===== src/rtl/branch_fb_queue_pkg.sv =====
// Shared core definitions used by the branch feedback queue.
//   peval_width      : number of branch-resolve execution lanes
//   branch_fb_depth  : default number of feedback queue entries
//   branch_pred_fb_t : one resolved-branch feedback record
package core;

  localparam int peval_width     = 2;
  localparam int branch_fb_depth = 8;

  typedef struct packed {
    logic        valid;
    logic        branch_taken;
    logic [31:0] base_pc;
  } branch_pred_fb_t;

endpackage


===== src/rtl/branch_fb_queue_compact.sv =====
// Combinational lane compactor.
// For each lane it gives the write offset from the queue tail, which is the
// number of valid lanes below it. It also gives the total number of valid lanes.
//   valid    : per-lane valid bits, lane 0 is oldest
//   offset   : per-lane slot offset from tail (meaningful only for valid lanes)
//   push_cnt : popcount(valid)
module branch_fb_compact
  import core::*;
#(
  parameter int lanes = core::peval_width,
  localparam int LW   = $clog2(lanes + 1)
) (
  input  logic [lanes-1:0] valid,
  output logic [LW-1:0]    offset [lanes],
  output logic [LW-1:0]    push_cnt
);

  logic [LW-1:0] acc;

  // Prefix sum: each lane's offset is the count of valid lanes before it.
  always_comb begin
    acc = '0;
    for (int i = 0; i < lanes; i++) begin
      offset[i] = acc;
      acc       = acc + LW'(valid[i]);
    end
    push_cnt = acc;
  end

endmodule


===== src/rtl/branch_fb_queue.sv =====
// Branch feedback queue.
// It takes resolved-branch outcomes from the execution lanes and sends them to
// branch_pred one per cycle, keeping program order. Lane 0 is oldest within a
// cycle.
//
// Handshake: the lanes may present valid results only in a cycle where
// res_ready is high. All valid lanes are accepted together in that cycle.
// res_ready comes only from the registered count. A valid lane while
// res_ready is low is dropped and sets the sticky overflow_err flag.
// branch_pred consumes fb when fb.valid && pred_en.
//
// Ports:
//   clk, rst_n   : clock, asynchronous active-low reset
//   flush        : drop all queued and same-cycle incoming feedback
//   pred_en      : consume enable from branch_pred
//   res_in       : per-lane resolved branches
//   res_ready    : lanes may present valid results
//   fb           : head entry, with valid forced to (count != 0)
//   occupancy    : current entry count
//   overflow_err : sticky protocol-violation flag
module branch_fb_queue
  import core::*;
#(
  parameter int depth  = core::branch_fb_depth,
  localparam int PTR_W = $clog2(depth),
  localparam int CNT_W = $clog2(depth + 1),
  localparam int LW    = $clog2(core::peval_width + 1)
) (
  input  logic            clk,
  input  logic            rst_n,
  input  logic            flush,
  input  logic            pred_en,
  input  branch_pred_fb_t res_in [core::peval_width],
  output logic            res_ready,
  output branch_pred_fb_t fb,
  output logic [CNT_W-1:0] occupancy,
  output logic            overflow_err
);

  branch_pred_fb_t          mem_q [depth];
  branch_pred_fb_t          mem_d [depth];
  logic [PTR_W-1:0]         head_q, head_d, tail_q, tail_d;
  logic [CNT_W-1:0]         count_q, count_d, free_slots;
  logic                     overflow_q, overflow_d;

  logic [core::peval_width-1:0] lane_valid;
  logic [LW-1:0]                lane_off [core::peval_width];
  logic [LW-1:0]                push_cnt;
  logic                         any_valid, push_en, pop;

  always_comb begin
    for (int i = 0; i < core::peval_width; i++) lane_valid[i] = res_in[i].valid;
  end

  branch_fb_compact #(.lanes(core::peval_width)) u_compact (
    .valid    (lane_valid),
    .offset   (lane_off),
    .push_cnt (push_cnt)
  );

  // Ready looks only at the registered count, so a pop in the same cycle
  // cannot raise it. This keeps res_ready free of any path from pred_en.
  assign free_slots = CNT_W'(depth) - count_q;
  assign res_ready  = free_slots >= CNT_W'(core::peval_width);

  assign any_valid = |lane_valid;
  assign push_en   = res_ready && !flush;
  assign pop       = (count_q != '0) && pred_en && !flush;

  always_comb begin
    fb           = mem_q[head_q];
    fb.valid     = (count_q != '0);
    occupancy    = count_q;
    overflow_err = overflow_q;
  end

  always_comb begin
    mem_d      = mem_q;
    head_d     = head_q;
    tail_d     = tail_q;
    count_d    = count_q;
    overflow_d = overflow_q | (any_valid && !res_ready);

    if (flush) begin
      // Storage is left as is. The zeroed count hides the stale entries.
      head_d  = '0;
      tail_d  = '0;
      count_d = '0;
    end else begin
      if (push_en) begin
        for (int i = 0; i < core::peval_width; i++) begin
          if (lane_valid[i]) begin
            mem_d[PTR_W'(tail_q + PTR_W'(lane_off[i]))] = res_in[i];
          end
        end
        tail_d = PTR_W'(tail_q + PTR_W'(push_cnt));
      end
      if (pop) head_d = head_q + PTR_W'(1);
      count_d = count_q + (push_en ? CNT_W'(push_cnt) : '0) - CNT_W'(pop);
    end
  end

  always_ff @(posedge clk or negedge rst_n) begin
    if (!rst_n) begin
      for (int i = 0; i < depth; i++) mem_q[i] <= '0;
      head_q     <= '0;
      tail_q     <= '0;
      count_q    <= '0;
      overflow_q <= 1'b0;
    end else begin
      mem_q      <= mem_d;
      head_q     <= head_d;
      tail_q     <= tail_d;
      count_q    <= count_d;
      overflow_q <= overflow_d;
    end
  end

endmodule


===== config.mk =====
export PLATFORM = asap7
export DESIGN_NAME = branch_fb_queue
export DESIGN_NICKNAME = d
export VERILOG_FILES = /design/src/rtl/branch_fb_queue_pkg.sv /design/src/rtl/branch_fb_queue_compact.sv /design/src/rtl/branch_fb_queue.sv
export SDC_FILE = /design/constraint.sdc
export NUM_CORES = 1
export LEC_CHECK = 0
export ABC_AREA = 1
export ABC_CLOCK_PERIOD_IN_PS = 830
export BUFFER_PORTS_ARGS = -buffer_cell BUFx2_ASAP7_75t_R
export CAP_MARGIN = 20
export CORE_MARGIN = 1.5
export CORE_UTILIZATION = 59
export CORNER = WC
export CTS_BUF_LIST = BUFx4_ASAP7_75t_R
export CTS_CLUSTER_SIZE = 24
export DETAILED_ROUTE_END_ITERATION = 12
export PLACE_DENSITY_LB_ADDON = 0.25
export SLEW_MARGIN = 20
export SYNTH_ARGS = -nofsm -noshare
export SYNTH_HDL_FRONTEND = slang
export SYNTH_SLANG_ARGS = --single-unit

===== constraint.sdc =====
# times in ps, capacitances in fF
create_clock -name clk -period 830 [get_ports clk]
set_input_delay 166 -clock clk [delete_from_list [all_inputs] [get_ports clk]]
set_output_delay 166 -clock clk [all_outputs]
set_load 1 [all_outputs]

==> results of run 1 <==
==> power groups by stage <==
stage	sequential [mW]	combinational, mW	clock, mW
final	0.650	0.758	0.242
after global routing	0.658	0.791	0.254
after CTS	0.648	0.751	0.241
after detailed placement	0.654	0.748	0
after global placement	0.652	0.740	0
after floorplan	0.635	0.644	0
==> sequential cells by signal, indices dropped and copies added (netlist names) <==
signal	count
head_q	3
mem_q	264
occupancy	4
overflow_err	1
tail_q	3
==> cells in the mapped netlist (2+ instances only) <==
cell type / instances / area [sq um]
INVx1: 20 / 0.875
BUFx3: 24 / 2.10
OA21x2: 235 / 24.0
AO22x1: 132 / 17.3
BUFx2: 142 / 10.4
AND2x2: 3 / 0.262
DFFASRHQNx1: 275 / 104
NOR3x1: 2 / 0.321
AOI21x1: 74 / 8.63
AND3x1: 10 / 0.875
NOR2x1: 52 / 4.55
NAND2x2: 4 / 0.583
INVx2: 2 / 0.117
BUFx6f: 5 / 0.729
BUFx4f: 4 / 0.467
OAI21x1: 43 / 5.02
AO21x1: 269 / 23.5
BUFx12f: 3 / 0.787
OR3x1: 5 / 0.437
AO32x1: 133 / 15.5
NAND2x1: 284 / 24.8
==> worst reg2reg max path, stage by stage, from the launching register on <==
cell and delay [ps]:
DFFASRHQNx1 146, NAND2x2 58, NAND2x2 29, NAND2x2 26, INVx2 16, AO21x1 62, OR3x1 64, BUFx2 96
NAND2x1 68, OA21x2 40
==> layer usage <==
metal | up-vias | global-route usage | part of all wire
M7 | - | 0 | 0
M6 | 0 | 0 | 0
M5 | 0 | 0.0267 | 0.028
M4 | 191 | 0.0408 | 0.18
M3 | 2042 | 0.273 | 0.49
M2 | 10600 | 0.319 | 0.31
M1 | 6674 | - | -
==> path summary, 6_finish.rpt <==
check                        startpoint            to  slack [ps]  cells after the start
max in group asynchronous         rst_n     mem_q[32]         563                      4
min reg2reg                overflow_err  overflow_err          98                      2
min                               rst_n     mem_q[77]          40                      1
min in group clk                  flush  occupancy[0]          67                      2
max                           head_q[1]        fb[16]          28                      7
max reg2reg                occupancy[1]    mem_q[223]         191                      9
==> logic make-up after synthesis <==
group | share of synthesized area
buf+inv | 0.0632
fa+ha+maj | 0.000827
other cells | 0.000177
xor+xnor | 0.000650
compound gates | 0.382
flops | 0.422
simple gates | 0.131
==> final cells by class <==
class	instances	area share
Timing Repair Buffer	163	0.0504
Tap cell	150	0.0162
Multi-Input combinational cell	1253	0.469
Sequential cell	275	0.385
Inverter	24	0.00485
Tie cell	275	0.0444
Clock inverter	10	0.00226
Clock buffer	74	0.0279
==> what timing repair did <==
action | in CTS | in global routing
endpoints found under the setup margin | 0 | 26
resized for setup | 0 | 2
setup buffers | 0 | 2
==> stage by stage <==
stage	util	hold slack, ps	power (mW)	setup WS (ps)
after floorplan	-	98.1	1.28	275
after global placement	0.632	98.7	1.39	144
after detailed placement	0.632	99.0	1.40	133
after CTS	0.652	35.8	1.64	0.0824
after global routing	0.655	30.5	1.70	10.9
final	0.655	39.6	1.65	27.9
==> flow_summary.json, run 1 <==
{
  "slew_headroom": 0.194,
  "final_common_cell": "NAND2x1",
  "cts_tree": "done",
  "vias": 19500,
  "multi_input_area_sq_um": 127,
  "period_needed_ps": 802,
  "grt_max_degree": 86,
  "clockRootBuffer": "BUFx4",
  "synth_seq_cells": 275,
  "dp_cells": 2134,
  "nNetsFinal": 2115,
  "p_switching_mw": 0.581,
  "numCtsBuffers": 50,
  "gp_congestion": 0.571,
  "grt.total_usage": 0.134,
  "post-route-drc-count": 0,
  "cp_num_buf_inv": 3,
  "power.internal_mw": 1.07,
  "die_x_um": 23.5,
  "grt_pass1_wl_mm": 9.65,
  "clk_latency_ps": 152,
  "worstPathMaxFanout": 68,
  "postRouteAntennaNets": 0,
  "crit_arrival_ps": 636,
  "wire_per_inst_um": 2.85,
  "p_leak_nw": 2460,
  "wl_m2_mm": 1.94,
  "syn-cell-area_sq_um": 247,
  "first_global_vias": 17400,
  "finalSetupTns_ps": 0,
  "yosys_most_used_dff": "DFFASRHQNx1",
  "path_clk_slew_ps": 28,
  "wl_m4_mm": 1.12,
  "p_per_area_nw_per_um2": 6090,
  "final_cell_count_no_fill": 2224,
  "rows": 75,
  "maxCapViolations": 0,
  "hold_path_class": "in2async",
  "drtIter0Drc": 497,
  "overflow": 0,
  "rsz0062_at_grt": "false",
  "power_frac_comb": 0.460,
  "areaGrowthSynthToFinish_pct": 9.68,
  "crit_chain": "BUFx2 > BUFx5 > AO21x1 > AOI21x1 > OAI21x1 > NAND2x1 > BUFx2",
  "crit_top_cell": "BUFx2",
  "wl_mm": 6.33,
  "fin_area_sq_um": 271,
  "max_freq_ghz": 1.25,
  "p_seq_frac": 0.394,
  "clock_skew_ps": 11.9,
  "io_pins": 112,
  "p_clk_frac": 0.147,
  "drv_slew": 0,
  "portBuffers": 111,
  "ir_drop_mv": 2.05,
  "hold_viol_final": 0,
  "register_area_sq_um": 104,
  "start_kind": "flip-flop",
  "finalCritPeriodShare": 0.966,
  "syn_inst": 1731,
  "end_kind": "primary output",
  "setup_violations": 0,
  "worstPathRequired_ps": 664,
  "drive_gt1_frac": 0.241,
  "slowest_stage": "DFFASRHQNx1",
  "vias_per_cell": 8.79,
  "synth_cell_types": 31,
  "place_area_sq_um": 261,
  "antenna_cells": 0,
  "slowest_delay_ps": 123,
  "avgSynthCellArea_sq_um": 0.143,
  "die_h_um": 23.5,
  "outcome": "complete, no violations",
  "yosysWarnings": 1,
  "clockBufferDepth": 3,
  "initial_core_util": 0.597,
  "die_area_sq_um": 550,
  "wl_m3_mm": 3.09,
  "mostFrequentLayoutCells": "NAND2x1 (284), DFFASRHQNx1 (275), TIEHIx1 (275)",
  "crit_type": "reg2out",
  "dp_hpwl_mm": 3.63,
  "num-fill-cells": 2225,
  "seq_area_frac_synth": 0.422,
  "h-tree-depth": 2,
  "tightest_slew_ps": 258,
  "first_pass_iters": 4,
  "design.core.area_sq_um": 413,
  "async_flop_share": 1.00,
  "clock_sinks": 275,
  "switching_share": 0.352,
  "cp_top_family": "buffers and inverters",
  "ctsHoldBuffers": 0
}
(Power assumes the default switching activity.)
==> run 2, diff against run 1 <==
--- a/config.mk
+++ b/config.mk
@@ -7,7 +7,6 @@
 export LEC_CHECK = 0
 export ABC_AREA = 1
 export ABC_CLOCK_PERIOD_IN_PS = 830
-export BUFFER_PORTS_ARGS = -buffer_cell BUFx2_ASAP7_75t_R
 export CAP_MARGIN = 20
 export CORE_MARGIN = 1.5
 export CORE_UTILIZATION = 59
@@ -15,6 +14,7 @@
 export CTS_BUF_LIST = BUFx4_ASAP7_75t_R
 export CTS_CLUSTER_SIZE = 24
 export DETAILED_ROUTE_END_ITERATION = 12
+export DONT_BUFFER_PORTS = 1
 export PLACE_DENSITY_LB_ADDON = 0.25
 export SLEW_MARGIN = 20
 export SYNTH_ARGS = -nofsm -noshare
==> run 2 against run 1 <==
Non-clock buffer count decreased by 109. Design area decreased by 2.7%. Combinational power decreased by 6.2%. Clock-buffer cell count increased by 3. Power decreased by 2.6%. Clock power about the same. Critical path type unchanged. Largest cell class unchanged. Highest routed layer is now M6.
==> flow_summary.json, run 2 (same netlist as run 1, synthesis figures left out) <==
{
  "outcome": "complete, no violations",
  "areaGrowthSynthToFinish_pct": 6.68,
  "reg2reg_depth": 9,
  "wl_mm": 6.31,
  "rsz0062_at_grt": "false",
  "p_clk_frac": 0.152,
  "cts_tree": "done",
  "worstPathRequired_ps": 664,
  "clockRootBuffer": "BUFx4",
  "crit_type": "reg2out",
  "die_area_sq_um": 550,
  "clockBufferDepth": 3,
  "dp_hpwl_mm": 3.61,
  "first_global_vias": 16600,
  "die_x_um": 23.5,
  "drtIter0Drc": 546,
  "worstPathMaxFanout": 55,
  "final_core_utilization": 0.637,
  "setup_violations": 0,
  "p_seq_frac": 0.405,
  "grt.total_usage": 0.134,
  "drv_slew": 0,
  "clock_sinks": 275,
  "path_clk_slew_ps": 27,
  "period_needed_ps": 762,
  "gp_congestion": 0.564,
  "vias_per_cell": 9.02,
  "initial_core_util": 0.597,
  "p_switching_mw": 0.564,
  "die_h_um": 23.5,
  "largest_reg_flops": 264,
  "io_pins": 112,
  "portBuffers": 0,
  "numCtsBuffers": 50,
  "wire_per_inst_um": 2.98,
  "finalCritPeriodShare": 0.919,
  "switching_share": 0.351,
  "slew_headroom": 0.225,
  "overflow": 0,
  "tightest_slew_ps": 248,
  "p_leak_nw": 2370,
  "place_area_sq_um": 253,
  "num-fill-cells": 2158,
  "hold_path_class": "in2async",
  "fin_area_sq_um": 263,
  "mostFrequentLayoutCells": "NAND2x1 (284), DFFASRHQNx1 (275), TIEHIx1 (275)",
  "antenna_cells": 0,
  "clock_skew_ps": 9.65,
  "h-tree-depth": 2,
  "power.internal_mw": 1.04,
  "clk_latency_ps": 149,
  "hold_viol_final": 0,
  "nNetsFinal": 2006,
  "drive_gt1_frac": 0.198,
  "crit_arrival_ps": 596,
  "finalSetupTns_ps": 0,
  "max_freq_ghz": 1.31,
  "multi_input_area_sq_um": 127,
  "first_pass_iters": 4,
  "postRouteAntennaNets": 0,
  "design.core.area_sq_um": 413,
  "start_kind": "flip-flop",
  "vias": 19100,
  "rows": 75,
  "post-route-drc-count": 0,
  "ir_drop_mv": 1.93,
  "end_kind": "primary output",
  "grt_max_degree": 169,
  "register_area_sq_um": 104,
  "final_common_cell": "NAND2x1",
  "p_per_area_nw_per_um2": 6100,
  "max_flop_register": "mem_q",
  "grt_pass1_wl_mm": 9.53,
  "maxCapViolations": 0,
  "power_frac_comb": 0.442
}
==> run 2: critical path, stage by stage (launching register included) <==
cell and delay, ps:
DFFASRHQNx1 125, BUFx2 51, BUFx5 71, AO21x1 60, AO21x1 34, AO21x1 37, NAND2x1 25
==> run 2: path summary, 6_finish.rpt <==
path / start / endpoint / slack, ps
min in group clk: flush / occupancy[2] / 23
worst min-delay path: rst_n / mem_q[191] / 15
worst max register to register: tail_q[1] / mem_q[123] / 154
worst max-delay path: head_q[1] / fb[23] / 68
worst min register to register: mem_q[5] / mem_q[5] / 102
max in group asynchronous: rst_n / mem_q[142] / 719
==> run 2: power by group through the flow <==
stage / clock network (mW) / logic, mW / registers [mW]
finish: 0.245 / 0.711 / 0.651
global route: 0.257 / 0.743 / 0.660
CTS: 0.244 / 0.700 / 0.650
detailed placement: 0 / 0.695 / 0.655
global placement: 0 / 0.685 / 0.654
floorplan: 0 / 0.644 / 0.635
==> run 2: repair_timing <==
| action | CTS | global route |
|---|---|---|
| gates cloned | 0 | 0 |
| pin swaps | 0 | 0 |
| setup buffers | 0 | 2 |
| endpoints found under the setup margin | 9 | 21 |
| endpoints found under the hold margin | 69 | 63 |
| hold buffers | 3 | 2 |
==> run 2: metal layers <==
metal	wire, um	vias up	GRT usage
M4	1150	204	0.0499
M5	197	2	0.0275
M2	1940	10400	0.316
M1	-	6456	-
M6	5	0	0
M3	3020	1975	0.264
M7	0	-	0
==> run 2: through the flow <==
stage	power, mW	worst slack, ps	cells	hold slack (ps)
6_report	1.61	67.6	2115	14.5
5_1_grt	1.66	48.9	2115	7.32
4_1_cts	1.59	0.842	2105	1.10
3_5_place_dp	1.35	152	2018	101
3_3_place_gp	1.34	152	2016	101
2_1_floorplan	1.28	275	2005	98.1
==> run 2: area by class of cell <==
cell class | instances | area share
Clock buffer | 77 | 0.0299
Clock inverter | 7 | 0.00155
Inverter | 24 | 0.00493
Multi-Input combinational cell | 1253 | 0.482
Sequential cell | 275 | 0.396
Tap cell | 150 | 0.0166
Tie cell | 275 | 0.0457
Timing Repair Buffer | 54 | 0.0233
==> run 3, diff against run 2 <==
--- a/config.mk
+++ b/config.mk
@@ -6,7 +6,7 @@
 export NUM_CORES = 1
 export LEC_CHECK = 0
 export ABC_AREA = 1
-export ABC_CLOCK_PERIOD_IN_PS = 830
+export ABC_CLOCK_PERIOD_IN_PS = 742
 export CAP_MARGIN = 20
 export CORE_MARGIN = 1.5
 export CORE_UTILIZATION = 59
==> constraint.sdc (replaced) <==
# times in ps, capacitances in fF
create_clock -name clk -period 742 [get_ports clk]
set_input_delay 148.4 -clock clk [delete_from_list [all_inputs] [get_ports clk]]
set_output_delay 148.4 -clock clk [all_outputs]
set_load 1 [all_outputs]
==> run 3 against run 2 <==
Core utilization up 0.75 points. Via count up 1.6%. Setup slack worse by 43 ps. First-iteration DRC count up 11%. Global-route usage about the same. Combinational power up 14%. Clock skew down 0.30 ps. Critical path type unchanged. Highest routed layer is now M5.
==> flow_summary.json, run 3 (same netlist as run 1, synthesis figures left out) <==
{
  "place_area_sq_um": 253,
  "vias_per_cell": 9.08,
  "max_freq_ghz": 1.39,
  "final_common_cell": "NAND2x1",
  "power.total_mw": 1.82,
  "grt_pass1_wl_mm": 9.50,
  "numCtsBuffers": 51,
  "initial_core_util": 0.597,
  "dp_cells": 2024,
  "clockBufferDepth": 3,
  "antenna_cells": 0,
  "slew_headroom": 0.204,
  "cts_tree": "done",
  "die_x_um": 23.5,
  "drive_gt1_frac": 0.206,
  "timing.hold.ws_ps": 17.5,
  "final_cell_count_no_fill": 2134,
  "tightest_slew_ps": 255,
  "min_from": "flush",
  "maxCapViolations": 0,
  "setup_ws_ps": 24.5,
  "overflow": 0,
  "grt_max_degree": 202,
  "die_area_sq_um": 550,
  "first_global_vias": 16500,
  "worstPathRequired_ps": 594,
  "areaGrowthSynthToFinish_pct": 7.93,
  "end_kind": "primary output",
  "h-tree-depth": 2,
  "grt.total_usage": 0.134,
  "hold_path_class": "in2reg",
  "drv_slew": 0,
  "path_clk_slew_ps": 27,
  "wl_mm": 6.53,
  "outcome": "complete, no violations",
  "mostFrequentLayoutCells": "NAND2x1 (284), DFFASRHQNx1 (275), TIEHIx1 (275)",
  "clock_sinks": 275,
  "crit_type": "reg2out",
  "setup_violations": 0,
  "crit_arrival_ps": 569,
  "drtIter0Drc": 604,
  "period_needed_ps": 717,
  "nNetsFinal": 2019,
  "finalCritPeriodShare": 0.967,
  "multi_input_area_sq_um": 127,
  "start_kind": "flip-flop",
  "final_core_utilization": 0.644,
  "rsz0062_at_grt": "false",
  "startpoint": "head_q[1]",
  "io_pins": 112,
  "worstPathMaxFanout": 43,
  "finalSetupTns_ps": 0,
  "register_area_sq_um": 104,
  "portBuffers": 0,
  "rows": 75,
  "ir_drop_mv": 2.10,
  "gp_congestion": 0.574,
  "die_h_um": 23.5,
  "max_flop_register": "mem_q",
  "p_leak_nw": 2440,
  "first_pass_iters": 4,
  "vias": 19400,
  "clk_latency_ps": 150,
  "clock_skew_ps": 9.36,
  "postRouteAntennaNets": 0,
  "r2r-start": "occupancy[1]",
  "dpl_worst_slack_ps": 132,
  "num-fill-cells": 2136,
  "wire_per_inst_um": 3.06,
  "dp_hpwl_mm": 3.69,
  "largest_reg_flops": 264,
  "clockRootBuffer": "BUFx4",
  "fin_area_sq_um": 266,
  "p_per_area_nw_per_um2": 6850,
  "design.core.area_sq_um": 413,
  "hold_viol_final": 0,
  "post-route-drc-count": 0
}
run 3: cell count changes in the layout (fill, tap and decap cells not counted), moves of 2 or more:
cell,previous run,this run
BUFx4,77,83
INVx4,2,4
BUFx10,2,0
BUFx3,5,15
BUFx5,8,4
BUFx24,1,5
run 3: worst paths after layout:
kind / slack, ps / end / cells past startpoint
max: 25 / fb[23] / 6
min: 17 / occupancy[0] / 2
max reg2reg: 114 / mem_q[19] / 9
min reg2reg: 102 / mem_q[4] / 2
max in group asynchronous: 478 / mem_q[224] / 5
min in group asynchronous: 22 / mem_q[42] / 2
run 3: report_power, final:
group / leakage, nW / internal, mW / switching (mW)
combinational: 1600 / 0.430 / 0.379
clock: 143 / 0.157 / 0.130
sequential: 702 / 0.597 / 0.128
total: 2440 / 1.18 / 0.637
run 3: critical path: stages (launching register included):
cell	delay (ps)
DFFASRHQNx1	123
BUFx6f	49
BUFx4f	60
AO21x1	55
AO21x1	39
AO21x1	35
NAND2x1	26
run 3: area by class of cell:
type,instances,area share
sequential,275,0.391
clock buffer,83,0.0318
timing repair buffer,64,0.0315
inverter,24,0.00493
tie,275,0.0452
timing repair inverter,2,0.000657
tap,150,0.0164
clock inverter,8,0.00175
multi-input combinational,1253,0.476
run 3: metal layers:
layer,track usage,routed length [um]
M7,0,0
M5,0.0286,211
M6,0,0
M2,0.312,1990
M4,0.0504,1220
M3,0.266,3110
run 3: what timing repair did:
action,4_1_cts,5_1_grt
endpoints found under the setup margin,10,23
cloned,0,4
hold endpoints to repair,203,45
setup buffers,0,5
hold buffers,3,1
pin swaps,0,0
